`src/rtl/lsu_pkg.sv`:
```
// Shared constants for the load/store unit: access-size encodings, FSM state codes
// and the default data-memory size.
package lsu_pkg;

  localparam int MEM_BYTES_DEFAULT = 8192;

  localparam logic [1:0] SZ_B = 2'd0;
  localparam logic [1:0] SZ_H = 2'd1;
  localparam logic [1:0] SZ_W = 2'd2;
  localparam logic [1:0] SZ_D = 2'd3;

  typedef logic [2:0] lsu_state_t;

  localparam lsu_state_t ST_IDLE    = 3'd0;
  localparam lsu_state_t ST_ISSUE   = 3'd1;
  localparam lsu_state_t ST_CAPTURE = 3'd2;
  localparam lsu_state_t ST_WRITE   = 3'd3;
  localparam lsu_state_t ST_RESP    = 3'd4;

endpackage

```
`src/rtl/lsu_align.sv`:
```
// Lane steering for the load/store unit: load extract with sign/zero extension,
// and byte merge of store data into a read doubleword.
module lsu_align
  import lsu_pkg::*;
#(
  parameter int XLEN = 64
) (
  input  logic [1:0]      size_i,
  input  logic            unsigned_i,
  input  logic [2:0]      offset_i,
  input  logic [XLEN-1:0] rdata_i,
  input  logic [XLEN-1:0] wdata_i,
  output logic [XLEN-1:0] load_data_o,
  output logic [XLEN-1:0] merge_data_o
);

  logic [XLEN-1:0] rd_shift;
  logic [XLEN-1:0] wd_shift;
  logic [7:0]      lanes;
  logic [7:0]      be;

  always_comb begin
    rd_shift = rdata_i >> {offset_i, 3'b000};
    wd_shift = wdata_i << {offset_i, 3'b000};
    load_data_o = rd_shift;
    lanes = 8'hFF;
    case (size_i)
      SZ_B: begin
        lanes = 8'h01;
        load_data_o = unsigned_i ? {{(XLEN-8){1'b0}}, rd_shift[7:0]}
                                 : {{(XLEN-8){rd_shift[7]}}, rd_shift[7:0]};
      end
      SZ_H: begin
        lanes = 8'h03;
        load_data_o = unsigned_i ? {{(XLEN-16){1'b0}}, rd_shift[15:0]}
                                 : {{(XLEN-16){rd_shift[15]}}, rd_shift[15:0]};
      end
      SZ_W: begin
        lanes = 8'h0F;
        load_data_o = unsigned_i ? {{(XLEN-32){1'b0}}, rd_shift[31:0]}
                                 : {{(XLEN-32){rd_shift[31]}}, rd_shift[31:0]};
      end
      default: begin
        lanes = 8'hFF;
        load_data_o = rd_shift;
      end
    endcase
    be = lanes << offset_i;
    for (int k = 0; k < 8; k++) begin
      merge_data_o[8*k +: 8] = be[k] ? wd_shift[8*k +: 8] : rdata_i[8*k +: 8];
    end
  end

endmodule

```
`src/rtl/load_store_unit.sv`:
```
// Data-memory initiator: turns load/store requests into doubleword accesses,
// with read-modify-write for partial stores. Optional LSU_PERF_CNT_EN adds counters.
module load_store_unit
  import lsu_pkg::*;
#(
  parameter int MEM_BYTES = MEM_BYTES_DEFAULT,
  parameter int XLEN      = 64
) (
  input  logic            clk,
  input  logic            reset,
  input  logic            req_valid,
  output logic            req_ready,
  input  logic            req_is_store,
  input  logic [1:0]      req_size,
  input  logic            req_unsigned,
  input  logic [XLEN-1:0] req_addr,
  input  logic [XLEN-1:0] req_wdata,
  output logic            resp_valid,
  output logic [XLEN-1:0] resp_rdata,
  output logic            resp_err,
  output logic [XLEN-1:0] mem_address,
  output logic [XLEN-1:0] mem_write_data,
  output logic            mem_write,
  output logic            mem_read,
  input  logic [XLEN-1:0] mem_read_data
`ifdef LSU_PERF_CNT_EN
  ,
  output logic [31:0]     perf_loads,
  output logic [31:0]     perf_stores,
  output logic [31:0]     perf_errors
`endif
);

  lsu_state_t      state_q, state_d;
  logic            is_store_q, unsigned_q, err_q;
  logic [1:0]      size_q;
  logic [XLEN-1:0] addr_q, wdata_q, data_q, rdata_q;
  logic [XLEN-1:0] load_data, merge_data;
  logic [XLEN:0]   end_addr;
  logic            misaligned, req_err, dbl_store;

  // End address is one bit wider so addresses near 2^XLEN cannot wrap into range.
  always_comb begin
    case (req_size)
      SZ_B:    misaligned = 1'b0;
      SZ_H:    misaligned = req_addr[0];
      SZ_W:    misaligned = |req_addr[1:0];
      default: misaligned = |req_addr[2:0];
    endcase
    end_addr = {1'b0, req_addr} + ((XLEN+1)'(1) << req_size);
    req_err  = misaligned || (end_addr > (XLEN+1)'(MEM_BYTES));
  end

  assign dbl_store = is_store_q && (size_q == SZ_D);

  always_comb begin
    state_d = state_q;
    case (state_q)
      ST_IDLE:    if (req_valid) state_d = req_err ? ST_RESP : ST_ISSUE;
      ST_ISSUE:   state_d = dbl_store ? ST_RESP : ST_CAPTURE;
      ST_CAPTURE: state_d = is_store_q ? ST_WRITE : ST_RESP;
      ST_WRITE:   state_d = ST_RESP;
      ST_RESP:    state_d = ST_IDLE;
      default:    state_d = ST_IDLE;
    endcase
  end

  lsu_align #(.XLEN(XLEN)) u_align (
    .size_i       (size_q),
    .unsigned_i   (unsigned_q),
    .offset_i     (addr_q[2:0]),
    .rdata_i      (mem_read_data),
    .wdata_i      (wdata_q),
    .load_data_o  (load_data),
    .merge_data_o (merge_data)
  );

  // rdata_q only changes on the edge entering RESP, so it holds between responses.
  always_ff @(posedge clk or posedge reset) begin
    if (reset) begin
      state_q    <= ST_IDLE;
      is_store_q <= 1'b0;
      unsigned_q <= 1'b0;
      err_q      <= 1'b0;
      size_q     <= SZ_B;
      addr_q     <= '0;
      wdata_q    <= '0;
      data_q     <= '0;
      rdata_q    <= '0;
    end else begin
      state_q <= state_d;
      case (state_q)
        ST_IDLE: begin
          if (req_valid) begin
            is_store_q <= req_is_store;
            unsigned_q <= req_unsigned;
            size_q     <= req_size;
            addr_q     <= req_addr;
            wdata_q    <= req_wdata;
            err_q      <= req_err;
            if (req_err) rdata_q <= '0;
          end
        end
        ST_ISSUE:   if (dbl_store) rdata_q <= '0;
        ST_CAPTURE: begin
          if (is_store_q) data_q  <= merge_data;
          else            rdata_q <= load_data;
        end
        ST_WRITE:   rdata_q <= '0;
        default:    ;
      endcase
    end
  end

  assign req_ready      = (state_q == ST_IDLE);
  assign resp_valid     = (state_q == ST_RESP);
  assign resp_err       = (state_q == ST_RESP) && err_q;
  assign resp_rdata     = rdata_q;
  assign mem_address    = {addr_q[XLEN-1:3], 3'b000};
  assign mem_read       = (state_q == ST_ISSUE) && !dbl_store;
  assign mem_write      = ((state_q == ST_ISSUE) && dbl_store) || (state_q == ST_WRITE);
  assign mem_write_data = !mem_write ? '0 : ((state_q == ST_WRITE) ? data_q : wdata_q);

`ifdef LSU_PERF_CNT_EN
  logic [31:0] perf_loads_q, perf_stores_q, perf_errors_q;

  always_ff @(posedge clk or posedge reset) begin
    if (reset) begin
      perf_loads_q  <= '0;
      perf_stores_q <= '0;
      perf_errors_q <= '0;
    end else if (state_q == ST_RESP) begin
      if (err_q)           perf_errors_q <= perf_errors_q + 32'd1;
      else if (is_store_q) perf_stores_q <= perf_stores_q + 32'd1;
      else                 perf_loads_q  <= perf_loads_q + 32'd1;
    end
  end

  assign perf_loads  = perf_loads_q;
  assign perf_stores = perf_stores_q;
  assign perf_errors = perf_errors_q;
`endif

endmodule
```
`config.mk`:
```
export PLATFORM = asap7
export DESIGN_NAME = load_store_unit
export DESIGN_NICKNAME = d
export VERILOG_FILES = /design/src/rtl/lsu_pkg.sv /design/src/rtl/lsu_align.sv /design/src/rtl/load_store_unit.sv
export SDC_FILE = /design/constraint.sdc
export NUM_CORES = 1
export LEC_CHECK = 0
export ABC_AREA = 1
export BUFFER_PORTS_ARGS = -buffer_cell BUFx2_ASAP7_75t_R
export CAP_MARGIN = 20
export CORE_MARGIN = 1.5
export CORE_UTILIZATION = 40
export CORNER = TC
export CTS_CLUSTER_DIAMETER = 15
export DETAILED_ROUTE_END_ITERATION = 6
export GPL_TIMING_DRIVEN = 1
export PLACE_DENSITY = 0.66
export REMOVE_ABC_BUFFERS = 1
export SYNTH_ARGS = -nofsm -noshare
export SYNTH_HDL_FRONTEND = slang
export SYNTH_SLANG_ARGS = --single-unit
export TNS_END_PERCENT = 100
```
`constraint.sdc`:
```
# times in ps, capacitances in fF
create_clock -name clk -period 2220 [get_ports clk]
set_clock_uncertainty 5 [all_clocks]
set_input_delay 0 -clock clk [delete_from_list [all_inputs] [get_ports clk]]
set_output_delay 0 -clock clk [all_outputs]
set_load 2 [all_outputs]
```
`asap7_excerpts/config.mk`:
```
# From asap7/config.mk (excerpt)
# The design's config.mk overrides what is set with ?=.
export DONT_USE_CELLS          = *x1p*_ASAP7* *xp*_ASAP7*
export DONT_USE_CELLS          += SDF* ICG*
export MIN_ROUTING_LAYER       ?= M2
export MIN_CLK_ROUTING_LAYER   ?= M4
export MAX_ROUTING_LAYER       ?= M7
```
`asap7_excerpts/tech.lef`:
```
# From asap7/lef/asap7_tech_1x_201209.lef (excerpt)
LAYER M1
  TYPE ROUTING ;
  DIRECTION VERTICAL ;
  PITCH 0.036 ;
  WIDTH 0.018 ;
END M1
LAYER M2
  TYPE ROUTING ;
  DIRECTION HORIZONTAL ;
  WIDTH 0.018 ;
  PITCH 0.045 0.036 ;
END M2
LAYER M3
  TYPE ROUTING ;
  DIRECTION VERTICAL ;
  PITCH 0.036 ;
  WIDTH 0.018 ;
END M3
LAYER M4
  TYPE ROUTING ;
  DIRECTION HORIZONTAL ;
  PITCH 0.048 ;
  WIDTH 0.024 ;
END M4
LAYER M5
  TYPE ROUTING ;
  DIRECTION VERTICAL ;
  PITCH 0.048 ;
  WIDTH 0.024 ;
END M5
LAYER M6
  TYPE ROUTING ;
  DIRECTION HORIZONTAL ;
  PITCH 0.064 ;
  WIDTH 0.032 ;
END M6
LAYER M7
  TYPE ROUTING ;
  DIRECTION VERTICAL ;
  PITCH 0.064 ;
  WIDTH 0.032 ;
  TYPE ROUTING ;
  DIRECTION VERTICAL ;
END M7
# From asap7/lef/asap7sc7p5t_28_R_1x_220121a.lef (excerpt)
SITE asap7sc7p5t
  CLASS CORE ;
  SIZE 0.054 BY 0.270 ;
END asap7sc7p5t
```
`asap7_excerpts/setRC.tcl`:
```
# From asap7/setRC.tcl (excerpt)
# Resistance in kohm and capacitance in fF, per um of wire. Final timing uses extracted values instead.
set_layer_rc -layer M2 -resistance 4.62311E-02 -capacitance 1.84542E-01
set_layer_rc -layer M3 -resistance 3.63251E-02 -capacitance 1.53955E-01
set_layer_rc -layer M4 -resistance 2.03083E-02 -capacitance 1.89434E-01
set_layer_rc -layer M5 -resistance 1.93005E-02 -capacitance 1.71593E-01
set_layer_rc -layer M6 -resistance 1.18619E-02 -capacitance 1.76146E-01
set_layer_rc -layer M7 -resistance 1.25311E-02 -capacitance 1.47030E-01
set_wire_rc -signal -resistance 3.23151E-02 -capacitance 1.73323E-01
set_wire_rc -clock -resistance 5.13971E-02 -capacitance 1.44549E-01
```
`asap7_excerpts/cells.lib`:
```
/* Excerpt of the cell library that the flow read, with its values unchanged. Cells: for some kinds
   of gate, the type with the most total area after synthesis of run 1. It also covers part of the
   worst setup path after synthesis of run 1. Delay tables are given for some arcs of that path.
   Further tables are examples, with their first few index points only. All files have the units and
   conditions of the first. Other cells, attributes and tables are omitted. */
/* asap7/lib/NLDM/asap7sc7p5t_AO_RVT_TT_nldm_211120.lib.gz */
library (asap7sc7p5t_AO_RVT_TT_nldm_211120) {
  delay_model : table_lookup;
  capacitive_load_unit (1,ff);
  leakage_power_unit : "1pW";
  time_unit : "1ps";
  voltage_unit : "1V";
  input_threshold_pct_fall : 50;
  input_threshold_pct_rise : 50;
  nom_temperature : 25;
  nom_voltage : 0.7;
  output_threshold_pct_fall : 50;
  output_threshold_pct_rise : 50;
  slew_lower_threshold_pct_fall : 10;
  slew_lower_threshold_pct_rise : 10;
  slew_upper_threshold_pct_fall : 90;
  slew_upper_threshold_pct_rise : 90;
  operating_conditions (PVT_0P7V_25C) {
    process : 1;
    temperature : 25;
    voltage : 0.7;
  }
  lu_table_template (delay_template_7x7_x1) {
    variable_1 : input_net_transition;
    variable_2 : total_output_net_capacitance;
  }
  power_lut_template (power_template_7x7_x1) {
    variable_1 : input_transition_time;
    variable_2 : total_output_net_capacitance;
  }
  cell (AO21x1_ASAP7_75t_R) {
    area : 0.08748;
    leakage_power () {
      value : 121.333;
    }
    pin (Y) {
      direction : output;
      function : "(A1 * A2) + (B)";
      internal_power () {
        related_pin : "B";
        when : "(!A1 * !A2)";
        rise_power (power_template_7x7_x1) {
          index_1 ("5, 10, 20");
          index_2 ("0.72, 1.44");
          values ( \
            "0.101072, 0.105126", \
            "0.096912, 0.100737", \
            "0.092836, 0.0960597" \
          );
        }
      }
    }
    pin (A1) {
      direction : input;
      capacitance : 0.556025;
    }
    pin (A2) {
      direction : input;
      capacitance : 0.57002;
    }
    pin (B) {
      direction : input;
      capacitance : 0.570737;
    }
  }
  cell (AOI21x1_ASAP7_75t_R) {
    area : 0.11664;
    pin (Y) {
      direction : output;
      function : "(!A1 * !B) + (!A2 * !B)";
      timing () {
        related_pin : "A2";
        timing_sense : negative_unate;
        timing_type : combinational;
        cell_rise (delay_template_7x7_x1) {
          index_1 ("5, 10, 20, 40, 80, 160, 320");
          index_2 ("0.36, 0.72, 1.44, 2.88, 5.76, 11.52, 23.04");
          values ( \
            "8.81627, 10.2534, 13.0825, 18.6841, 29.846, 52.1161, 96.6249", \
            "10.205, 11.6247, 14.4887, 20.0967, 31.2791, 53.5571, 98.0454", \
            "12.4691, 14.1163, 17.1697, 22.8172, 33.9947, 56.2696, 100.784", \
            "15.6743, 17.6764, 21.3561, 27.8388, 39.3208, 61.6117, 106.311", \
            "20.0445, 22.7222, 27.3163, 35.4464, 48.9634, 72.4076, 117.14", \
            "26.1347, 29.6034, 35.6474, 46.218, 63.007, 91.2883, 138.723", \
            "35.3782, 39.8761, 47.9934, 61.3944, 83.2175, 118.549, 175.997" \
          );
        }
      }
    }
    pin (A1) {
      direction : input;
      capacitance : 1.11252;
    }
    pin (A2) {
      direction : input;
      capacitance : 0.963289;
    }
    pin (B) {
      direction : input;
      capacitance : 1.13437;
    }
  }
}
/* asap7/lib/NLDM/asap7sc7p5t_SEQ_RVT_TT_nldm_220123.lib */
library (asap7sc7p5t_SEQ_RVT_TT_nldm_220123) {
  lu_table_template (delay_template_7x7) {
    variable_1 : input_net_transition;
    variable_2 : total_output_net_capacitance;
  }
  power_lut_template (passive_power_template_7x1) {
    variable_1 : input_transition_time;
  }
  cell (DFFASRHQNx1_ASAP7_75t_R) {
    area : 0.37908;
    leakage_power () {
      value : 288.555;
    }
    pin (QN) {
      direction : output;
      function : "IQN";
      timing () {
        related_pin : "CLK";
        timing_sense : non_unate;
        timing_type : rising_edge;
        cell_rise (delay_template_7x7) {
          index_1 ("5, 10, 20, 40, 80, 160, 320");
          index_2 ("0.72, 1.44, 2.88, 5.76, 11.52, 23.04, 46.08");
          values ( \
            "51.286, 56.4726, 65.0016, 79.1087, 103.387, 149.391, 240.437", \
            "53.0107, 58.1956, 66.7304, 80.8384, 105.117, 151.12, 242.151", \
            "56.3661, 61.5683, 70.0939, 84.197, 108.496, 154.343, 245.679", \
            "61.9452, 67.1315, 75.668, 89.7751, 114.05, 160.054, 251.087", \
            "69.8395, 75.034, 83.5705, 97.6775, 121.97, 167.944, 259.157", \
            "80.5917, 85.7686, 94.3048, 108.414, 132.658, 178.637, 269.669", \
            "94.6007, 99.7828, 108.309, 122.414, 146.703, 192.672, 283.54" \
          );
        }
      }
    }
    pin (CLK) {
      direction : input;
      capacitance : 0.462899;
      internal_power () {
        when : "(!D * !RESETN * !SETN * !QN)";
        rise_power (passive_power_template_7x1) {
          index_1 ("5, 10, 20");
          values ( \
            "0.267014, 0.264108, 0.259228" \
          );
        }
      }
    }
    pin (D) {
      direction : input;
      capacitance : 0.561679;
    }
    pin (RESETN) {
      direction : input;
      capacitance : 0.73979;
    }
    pin (SETN) {
      direction : input;
      capacitance : 1.07945;
    }
    ff (IQN,IQNN) {
      clear : "!SETN";
      clocked_on : "CLK";
      next_state : "!D";
      preset : "!RESETN";
    }
  }
}
/* asap7/lib/NLDM/asap7sc7p5t_SIMPLE_RVT_TT_nldm_211120.lib.gz */
library (asap7sc7p5t_SIMPLE_RVT_TT_nldm_211120) {
  lu_table_template (delay_template_7x7_x1) {
    variable_1 : input_net_transition;
    variable_2 : total_output_net_capacitance;
  }
  cell (NAND2x1_ASAP7_75t_R) {
    area : 0.08748;
    pin (Y) {
      direction : output;
      function : "(!A) + (!B)";
      timing () {
        related_pin : "A";
        timing_sense : negative_unate;
        timing_type : combinational;
        cell_rise (delay_template_7x7_x1) {
          index_1 ("5, 10, 20, 40, 80, 160, 320");
          index_2 ("0.72, 1.44, 2.88, 5.76, 11.52, 23.04, 46.08");
          values ( \
            "10.3771, 13.3413, 19.1228, 30.5845, 53.379, 98.8811, 189.833", \
            "12.0925, 15.154, 20.9162, 32.3863, 55.2153, 100.62, 191.583", \
            "15.7507, 18.7545, 24.5881, 36.0576, 58.8838, 104.254, 195.214", \
            "21.3315, 25.3203, 32.1452, 43.7216, 66.2966, 111.945, 202.613", \
            "29.1912, 34.8475, 43.9521, 58.3469, 81.6269, 126.7, 217.199", \
            "40.4332, 48.1528, 60.5689, 80.4883, 110.823, 157.212, 247.532", \
            "57.4361, 67.6185, 84.5849, 111.54, 153.242, 214.379, 309.309" \
          );
        }
      }
    }
    pin (A) {
      direction : input;
      capacitance : 0.990183;
    }
    pin (B) {
      direction : input;
      capacitance : 0.990331;
    }
  }
  cell (NOR2x1_ASAP7_75t_R) {
    area : 0.08748;
    leakage_power () {
      value : 82.0628;
    }
    pin (Y) {
      direction : output;
      function : "(!A * !B)";
    }
    pin (A) {
      direction : input;
      capacitance : 1.00136;
    }
    pin (B) {
      direction : input;
      capacitance : 1.01718;
    }
  }
}
```
# Cells and area after synthesis of run 1, for the excerpt's cell types
# synth_cell_usage
cell	n	total_area_um2
DFFASRHQNx1	264	100.077
AO21x1	422	36.917
NOR2x1	241	21.083
NAND2x1	172	15.047
AOI21x1	84	9.798
types not in the excerpt (36)	1603	158.864
total	2786	341.784

# Worst setup path after synthesis of run 1, arc by arc
# Ideal clock, no wire load.
# synth_path_start
kind	register to register
launch_clock_arrival_ps	0.0
# synth_path_arcs
cell	pins	edge_in_out	in_slew_ps	load_fF	cell_delay_ps
DFFASRHQNx1	CLK -> QN	rise -> rise	0.0	3.09	64.3
INVx1	A -> Y	rise -> fall	41.0	6.29	37.1
NAND2x1	A -> Y	fall -> rise	48.2	0.39	21.0
OA211x2	B -> Y	rise -> rise	20.1	0.56	28.1
AO21x1	B -> Y	rise -> rise	11.7	1.02	17.3
NOR2x1	B -> Y	rise -> fall	14.0	0.57	9.5
AO21x1	B -> Y	fall -> fall	20.7	1.60	28.4
OR3x1	A -> Y	fall -> fall	16.5	0.53	27.7
BUFx2	A -> Y	fall -> fall	11.0	8.26	33.0
OA21x2	B -> Y	fall -> fall	31.8	0.53	24.0
BUFx2	A -> Y	fall -> fall	8.3	6.84	29.7
AND2x2	B -> Y	fall -> fall	27.1	3.53	31.0
BUFx2	A -> Y	fall -> fall	16.9	9.62	37.5
AOI21x1	A2 -> Y	fall -> rise	36.3	2.38	24.7
NAND3x2	C -> Y	rise -> fall	34.3	2.04	14.8
NAND2x2	B -> Y	fall -> rise	16.3	0.56	10.3
# synth_capture
arrival_time_ps	438.5
required_time_ps	2193.3
path_slack_ps	1754.8

==> results.cfg, run 1 <==
[status]
status = complete, but fails checks
violations = negative hold slack, max-slew violations

[layout]
nets = 4236
layout_common_cells = 1195 x BUFx2, 422 x AO21x1, 350 x INVx1
mostFrequentLayoutCell = BUFx2
stdcell_area_um2 = 437.6
syn2layout_area_growth_pct = 28.02
fillers = 4521
drive_gt1_share_pct = 42.12
n_antenna_cell = 0

[grt]
grt_pass1_vias = 27500
grt_pass1_wl_um = 16470
gr-total-overflow = 0
grt_use_total_pct = 12.70
grt_max_degree = 120

[sta]
tns_ps = 0
tightest_slew_ps = 333.6
maxSlewHeadroom_pct = -4.245
holdWs_ps = -1.150
hold_violations = 2
rsz0062_at_grt = false
fmaxAchievable_ghz = 1.303
slew_violations = 14
setup_viol = 0
layout_min_cycle_time_ps = 767.7
fin_crit_sh_pct = 34.58

[floorplanning]
start_util_pct = 40.50
fp.coreArea_um2 = 844.0
row_count = 107
die-area_um2 = 1039
die_y_um = 32.23
ioPinCount = 396
die_w_um = 32.23

[clocking]
cts-root-buf = BUFx8
cts_tree = built
ctsResizeCount = 0
cts_setup_buffers = 0
cts.sinks = 264
clk_pin_slew_ps = 17
insertion_delay_ps = 96
clockBufferDepth = 3
numCtsBuffers = 19
htree_levels = 1

[worst_hold_path]
hp-class = input pin to flop
holdPathStages = 7

[synth]
synthesis.area_um2 = 341.8
ys_seq_area_share_pct = 29.28
synth.yosys.warnings = 1
synth_seq_cells = 264
syn_avg_cell_area_um2 = 0.1227
syn-instance-count = 2786
netlist-cell-type-count = 41

[routing]
routed-wl-m4_um = 1638
wl_m2_um = 3829
via_count = 31280
drtPass1Iterations = 4
wl_um = 11510
drt_iter0_drc = 695
drc = 0
wl_per_cell_um = 2.664
via_per_inst = 7.243
m3RoutedLength_um = 5616
ant_nets = 0

[power]
total_leakage_power_nw = 344.1
power_mw = 0.8664
p_per_area_nw_per_um2 = 1980
ir_worst_vdd_mv = 1.383

[placed_design]
dp.final_hpwl_um = 7985
port_buffers = 392
gp_congestion = 0.6145
place_area_um2 = 370.4

[critical_path]
critPathKind = input pin to flop
worstRegToRegCells = 9
required_ps = 2284
cp-end-kind = flop
start_kind = input pin
critPathMaxFanout = 26
cp.arrival_ps = 831

[flow_run]
drv_cap = 0
flip-flops by register name (all words and copies together), names as in the netlist:
signal      count
addr_q         64
resp_rdata     64
wdata_q        64
size_q          2
err_q           1
unsigned_q      1
state_q         3
is_store_q      1
data_q         64
through the flow:
step | instances | worst slack [ps] | util (%) | hold slack [ps]
3_5_place_dp | 3479 | 1400 | 43.89 | 17.75
3_3_place_gp | 3479 | 1406 | 43.89 | 16.17
6_report | 4318 | 1452 | 51.84 | -1.150
2_1_floorplan | 2792 | 391.3 | - | 1.501
5_1_grt | 4318 | 1436 | 51.84 | -0.5466
4_1_cts | 4216 | 1498 | 50.92 | -49.15
worst max-delay path: stages:
cell and delay [ps]:
BUFx2 15, BUFx2 36, INVx8 15, AOI211x1 60, AOI21x1 81, NOR3x1 50
NAND3x1 37, XOR2x2 34, NAND2x1 15, NOR2x1 15, NAND3x1 24, NOR2x2 17
NAND3x2 84, BUFx3 112, BUFx3 117, NAND3x2 23, NAND2x2 17
path summary, 6_finish.rpt:
check                                 end  slack, ps               from
setup / recovery           resp_rdata[23]       1452        req_size[0]
hold / removal                 data_q[43]         -1  mem_read_data[43]
setup reg to reg               data_q[11]       1520          addr_q[1]
hold reg to reg                 data_q[9]         53          data_q[9]
max in group asynchronous  resp_rdata[35]       2106              reset
min in group asynchronous      addr_q[11]         17              reset
kinds of logic (layout without fill, tap and decap cells):
logic type                after synthesis  in the layout  synth area share, %
xor gates and xnor gates               42             42                1.988
buffers and inverters                 620           1619                11.14
and+or+nand+nor                      1023           1023                32.26
other                                   2            267              0.02560
DFF                                   264            264                29.28
AOI/OAI and AO/OA                     835            835                25.30
synthesized netlist by cell type (all sizes together):
master | number | area (um^2)
AND2 | 160 | 14.00
AND3 | 186 | 16.27
AND4 | 26 | 2.654
AO21 | 422 | 36.92
AO22 | 47 | 6.167
AO221 | 14 | 2.041
AO32 | 1 | 0.1166
AOI21 | 84 | 9.798
AOI211 | 2 | 0.3499
AOI22 | 12 | 1.750
BUF | 259 | 22.16
DFFASRHQN | 264 | 100.1
INV | 361 | 15.92
NAND2 | 233 | 23.94
NAND3 | 106 | 24.09
NOR2 | 242 | 21.23
NOR3 | 25 | 4.141
OA21 | 80 | 8.165
OA211 | 22 | 2.566
OA22 | 11 | 1.604
OAI21 | 117 | 13.65
OAI22 | 23 | 3.353
OR2 | 9 | 0.7873
OR3 | 35 | 3.062
OR4 | 1 | 0.1021
TIEHI | 1 | 0.04374
TIELO | 1 | 0.04374
XNOR2 | 16 | 2.566
XOR2 | 26 | 4.228
cell type report:
cell class	count	area, um^2	share of cell area [%]
clock inverters	8	1.108	0.2532
tie cells	267	11.68	2.669
inverters	361	16.11	3.682
clock buffers	26	6.998	1.599
repair buffers	1224	90.24	20.62
well taps	268	7.815	1.786
multi-input cells	1900	203.5	46.52
flip-flops and latches	264	100.1	22.87
routing by layer:
metal	share of wire (%)	vias to the layer above	track usage (%)
M1	-	11320	-
M2	33	17030	28.98
M3	49	2583	26.13
M4	14	335	3.872
M5	3.6	6	2.802
M6	0.026	2	0
M7	0.017	-	0
repair_timing:
action / in CTS / in global routing
hold buffers: 703 / 101
endpoints found under the setup margin: 0 / 0
hold endpoints to repair: 286 / 83
where the power goes:
group	switching, mW	internal [mW]	total (mW)	leakage, nW
combinational	0.322	0.227	0.549	289
sequential	0.0235	0.165	0.189	43.0
clock	0.0601	0.0684	0.129	12.0
total	0.405	0.461	0.866	344
Note: power is estimated with default switching activity, not from simulation.
==> run 2, diff against run 1 <==
Clock period 2220 ps to 790 ps, I/O delays scaled along.
==> results.cfg, run 2 (synthesized netlist as in run 1, its figures left out) <==
[power]
p_per_area_nw_per_um2 = 5486
total_leakage_power_nw = 348.2
ir_worst_vdd_mv = 3.809
power_mw = 2.415

[clocking]
cts-root-buf = BUFx8
cts_tree = built
numCtsBuffers = 18
cts_setup_buffers = 0
clk_pin_slew_ps = 19
cts.sinks = 264
insertion_delay_ps = 96
clockBufferDepth = 3
htree_levels = 1

[routing]
drc = 0
drtPass1Iterations = 4
via_per_inst = 7.198
ant_nets = 0
drt_iter0_drc = 669
wl_per_cell_um = 2.624
via_count = 31280
wl_um = 11400

[sta]
hold_violations = 2
holdWs_ps = -0.8628
setup_viol = 0
slew_violations = 0
maxSlewHeadroom_pct = 2.517
layout_min_cycle_time_ps = 630.7
finalWorstSetupSlack_ps = 159.3
tns_ps = 0
rsz0062_at_grt = false
fmaxAchievable_ghz = 1.586
tightest_slew_ps = 311.9
fin_crit_sh_pct = 79.83

[grt]
use_m3_pct = 26.42
grtUsagem2_pct = 28.17
grt_use_total_pct = 12.68
gr-total-overflow = 0
grt_pass1_vias = 27720
grt_pass1_wl_um = 16470
grtUsagem4_pct = 4.373
grt_max_degree = 113
global_route.peak_usage_layer = M2

[critical_path]
r2r-start = addr_q[0]
cp-end-kind = output pin
critPathMaxFanout = 47
cp.arrival_ps = 626
crit_start = state_q[2]
critPathKind = flop to output pin
r2r_end = resp_rdata[34]
start_kind = flop
required_ps = 785
rrSetupSlack_ps = 170
worstSetupEndpoint = mem_write_data[56]
worstRegToRegCells = 12

[floorplanning]
die-area_um2 = 1039
fp.coreArea_um2 = 844.0
die_w_um = 32.23
row_count = 107
ioPinCount = 396
die_y_um = 32.23
start_util_pct = 40.50

[flow_run]
drv_cap = 0

[layout]
syn2layout_area_growth_pct = 28.82
stdcell_area_um2 = 440.3
n_antenna_cell = 0
mostFrequentLayoutCell = BUFx2
drive_gt1_share_pct = 42.51
nets = 4264
layout_common_cells = 1217 x BUFx2, 422 x AO21x1, 350 x INVx1

[placed_design]
gp_congestion = 0.6130
pre_cts_slack_ps = 186.4
dp.final_hpwl_um = 7935
place_area_um2 = 371.7
port_buffers = 392

[status]
status = complete, but fails checks
violations = negative hold slack

[worst_hold_path]
hp-class = input pin to flop
run 2: cell types whose count changed in the layout (fill, tap and decap cells not counted), sizes merged:
cell	change
BUF	+29
CKINVDC	+1
INV	-3
run 2: through the flow:
stage	cells	hold WS (ps)	utilization (%)
after floorplan	2792	1.501	-
after global placement	3486	19.76	44.04
after detailed placement	3486	19.97	44.04
after CTS	4223	-48.25	51.07
after global routing	4345	0.07923	52.17
final	4345	-0.8628	52.17
run 2: final cells by class:
cell class	count	area (um^2)
repair buffers	1253	93.20
well taps	268	7.815
multi-input cells	1900	203.5
fillers	4528	403.7
inverters	361	16.11
clock buffers	26	6.809
flip-flops and latches	264	100.1
tie cells	267	11.68
clock inverters	6	1.050
run 2: layer usage:
metal,wire length (um),up-vias
M1,-,11370
M3,5645,2587
M7,0,-
M2,3734,16960
M5,422,2
M6,3,0
M4,1595,354
run 2: worst max-delay path: stages (launching register included):
cell         delay [ps]
DFFASRHQNx1          65
INVx1                23
NOR2x1               13
BUFx3                50
AND2x2               80
INVx2                95
BUFx6f               50
NOR2x1               32
AO21x1               28
AND2x2               20
BUFx2                23
run 2: what timing repair did:
| item | 4_1_cts | 5_1_grt |
|---|---|---|
| endpoints found under the setup margin | 0 | 0 |
| hold endpoints to repair | 309 | 88 |
| hold buffers | 705 | 121 |
run 2: power breakdown:
| group | internal, mW | total (mW) | switching (mW) |
|---|---|---|---|
| clock | 0.185 | 0.349 | 0.164 |
| sequential | 0.464 | 0.534 | 0.0693 |
| combinational | 0.636 | 1.53 | 0.896 |
| total | 1.29 | 2.42 | 1.13 |
run 2: worst min path at each step:
stage / cells after the start / endpoint / startpoint / slack [ps]
after global routing: 7 / wdata_q[12] / req_wdata[12] / 0.08
after CTS: 3 / addr_q[50] / req_addr[50] / -48
after detailed placement: 2 / wdata_q[17] / req_wdata[17] / 20
after floorplan: 2 / data_q[0] / mem_read_data[0] / 2
after global placement: 2 / wdata_q[17] / req_wdata[17] / 20
final: 7 / wdata_q[20] / req_wdata[20] / -0.9
==> run 3, diff against run 2 <==
Clock period 790 ps to 610 ps, I/O delays scaled along.
==> results.cfg, run 3 (synthesized netlist as in run 1, its figures left out) <==
[status]
status = finished, final reports clean

[critical_path]
critPathKind = flop to flop
crit_start = addr_q[0]
cp_slowest_cell = DFFASRHQNx1
path_cells = INVx2 -> BUFx3 -> AO21x1 -> AOI21x1 -> NOR2x1 -> INVx1 -> OA21x2 -> OA21x2 -> BUFx2 -> AO21x1 -> BUFx2
cp-end-kind = flop
r2r-start = addr_q[0]
critPathMaxFanout = 56
crit_family = buffers and inverters
critPathMaxStageDelay_ps = 87
critical_path_buf_inv_count = 5
cp.arrival_ps = 653
start_kind = flop
required_ps = 676

[routing]
via_count = 31600
drt_iter0_drc = 647
drtPass1Iterations = 4
m3RoutedLength_um = 5607
wl_per_cell_um = 2.656
routed-wl-m4_um = 1627
ant_nets = 0
wl_um = 11540
via_per_inst = 7.270
wl_m2_um = 3844
drc = 0

[layout]
fillers = 4524
layout_common_cells = 1206 x BUFx2, 422 x AO21x1, 350 x INVx1
nets = 4265
drive_gt1_share_pct = 42.53
syn2layout_area_growth_pct = 29.24
mostFrequentLayoutCell = BUFx2
post-route-util_pct = 52.34
n_antenna_cell = 0

[sta]
fin_crit_sh_pct = 96.29
slew_violations = 0
layout_min_cycle_time_ps = 587.4
maxSlewHeadroom_pct = 11.10
tns_ps = 0
rsz0062_at_grt = false
tightest_slew_ps = 284.5
fmaxAchievable_ghz = 1.702
setup_viol = 0
hold_violations = 0
finalWorstSetupSlack_ps = 22.63
holdWs_ps = 0.05589

[placed_design]
gp_congestion = 0.6062
dp.final_hpwl_um = 8089
pre_cts_slack_ps = 62.36
port_buffers = 392

[floorplanning]
die_w_um = 32.23
ioPinCount = 396
die_y_um = 32.23
die-area_um2 = 1039
fp.coreArea_um2 = 844.0
start_util_pct = 40.50
row_count = 107

[clocking]
cts_setup_buffers = 0
numCtsBuffers = 19
cts_tree = built
ctsResizeCount = 0
htree_levels = 1
clk_pin_slew_ps = 20
cts.sinks = 264
ctsHoldBuffers = 708
clockBufferDepth = 3
cts-root-buf = BUFx8
insertion_delay_ps = 93

[worst_hold_path]
hp-class = input pin to flop
hold_start = req_wdata[58]

[grt]
grt_pass1_vias = 27660
grt_pass1_wl_um = 16520
grt_max_degree = 119
grt_use_total_pct = 12.70
gr-total-overflow = 0

[power]
ir_worst_vdd_mv = 5.556
total_leakage_power_nw = 351.2
p_per_area_nw_per_um2 = 7172

[flow_run]
drv_cap = 0
## run 3: area by class of cell
| cell class | instances | area (um^2) | share of cell area, % |
|---|---|---|---|
| Clock buffer | 26 | 6.867 | 1.555 |
| Clock inverter | 8 | 1.268 | 0.2872 |
| Inverter | 361 | 16.11 | 3.647 |
| Multi-Input combinational cell | 1900 | 203.5 | 46.08 |
| Sequential cell | 264 | 100.1 | 22.66 |
| Tap cell | 268 | 7.815 | 1.769 |
| Tie cell | 267 | 11.68 | 2.644 |
| Timing Repair Buffer | 1253 | 94.38 | 21.37 |
## run 3: layer usage
| metal | global-route usage [%] | vias to the layer above |
|---|---|---|
| M1 | - | 11370 |
| M2 | 28.95 | 17130 |
| M3 | 26.10 | 2724 |
| M4 | 3.780 | 373 |
| M5 | 2.944 | 4 |
| M6 | 0 | 0 |
| M7 | 0 | - |
## run 3: worst register-to-register path, stage by stage, from the launching register on
cell,delay [ps]
DFFASRHQNx1,87
INVx2,49
BUFx3,64
AO21x1,90
AOI21x1,20
NOR2x1,52
INVx1,87
OA21x2,42
OA21x2,22
BUFx2,18
AO21x1,14
BUFx2,18
## run 3: where the power goes
group          internal (mW)  switching, mW  leakage (nW)
clock                  0.244          0.216          11.8
combinational          0.844           1.18           296
sequential             0.602         0.0858          43.0
## run 3: per-stage QoR
| stage | total power [mW] | area, um^2 | cells |
|---|---|---|---|
| after global placement | 2.432 | 372.9 | 3496 |
| final | 3.168 | 441.7 | 4347 |
| after CTS | 3.111 | 432.7 | 4238 |
| after global routing | 3.258 | 441.7 | 4347 |
| after detailed placement | 2.437 | 372.9 | 3496 |
| after floorplan | 2.054 | 331.2 | 2792 |
## run 3: final timing paths
| kind | slack, ps | to | cells past startpoint |
|---|---|---|---|
| min in group asynchronous | 14 | wdata_q[45] | 8 |
| min reg2reg | 53 | data_q[14] | 1 |
| max in group asynchronous | 448 | resp_rdata[40] | 9 |
| min | 0.06 | wdata_q[58] | 7 |
| max | 23 | data_q[17] | 11 |
| max reg2reg | 23 | data_q[17] | 11 |
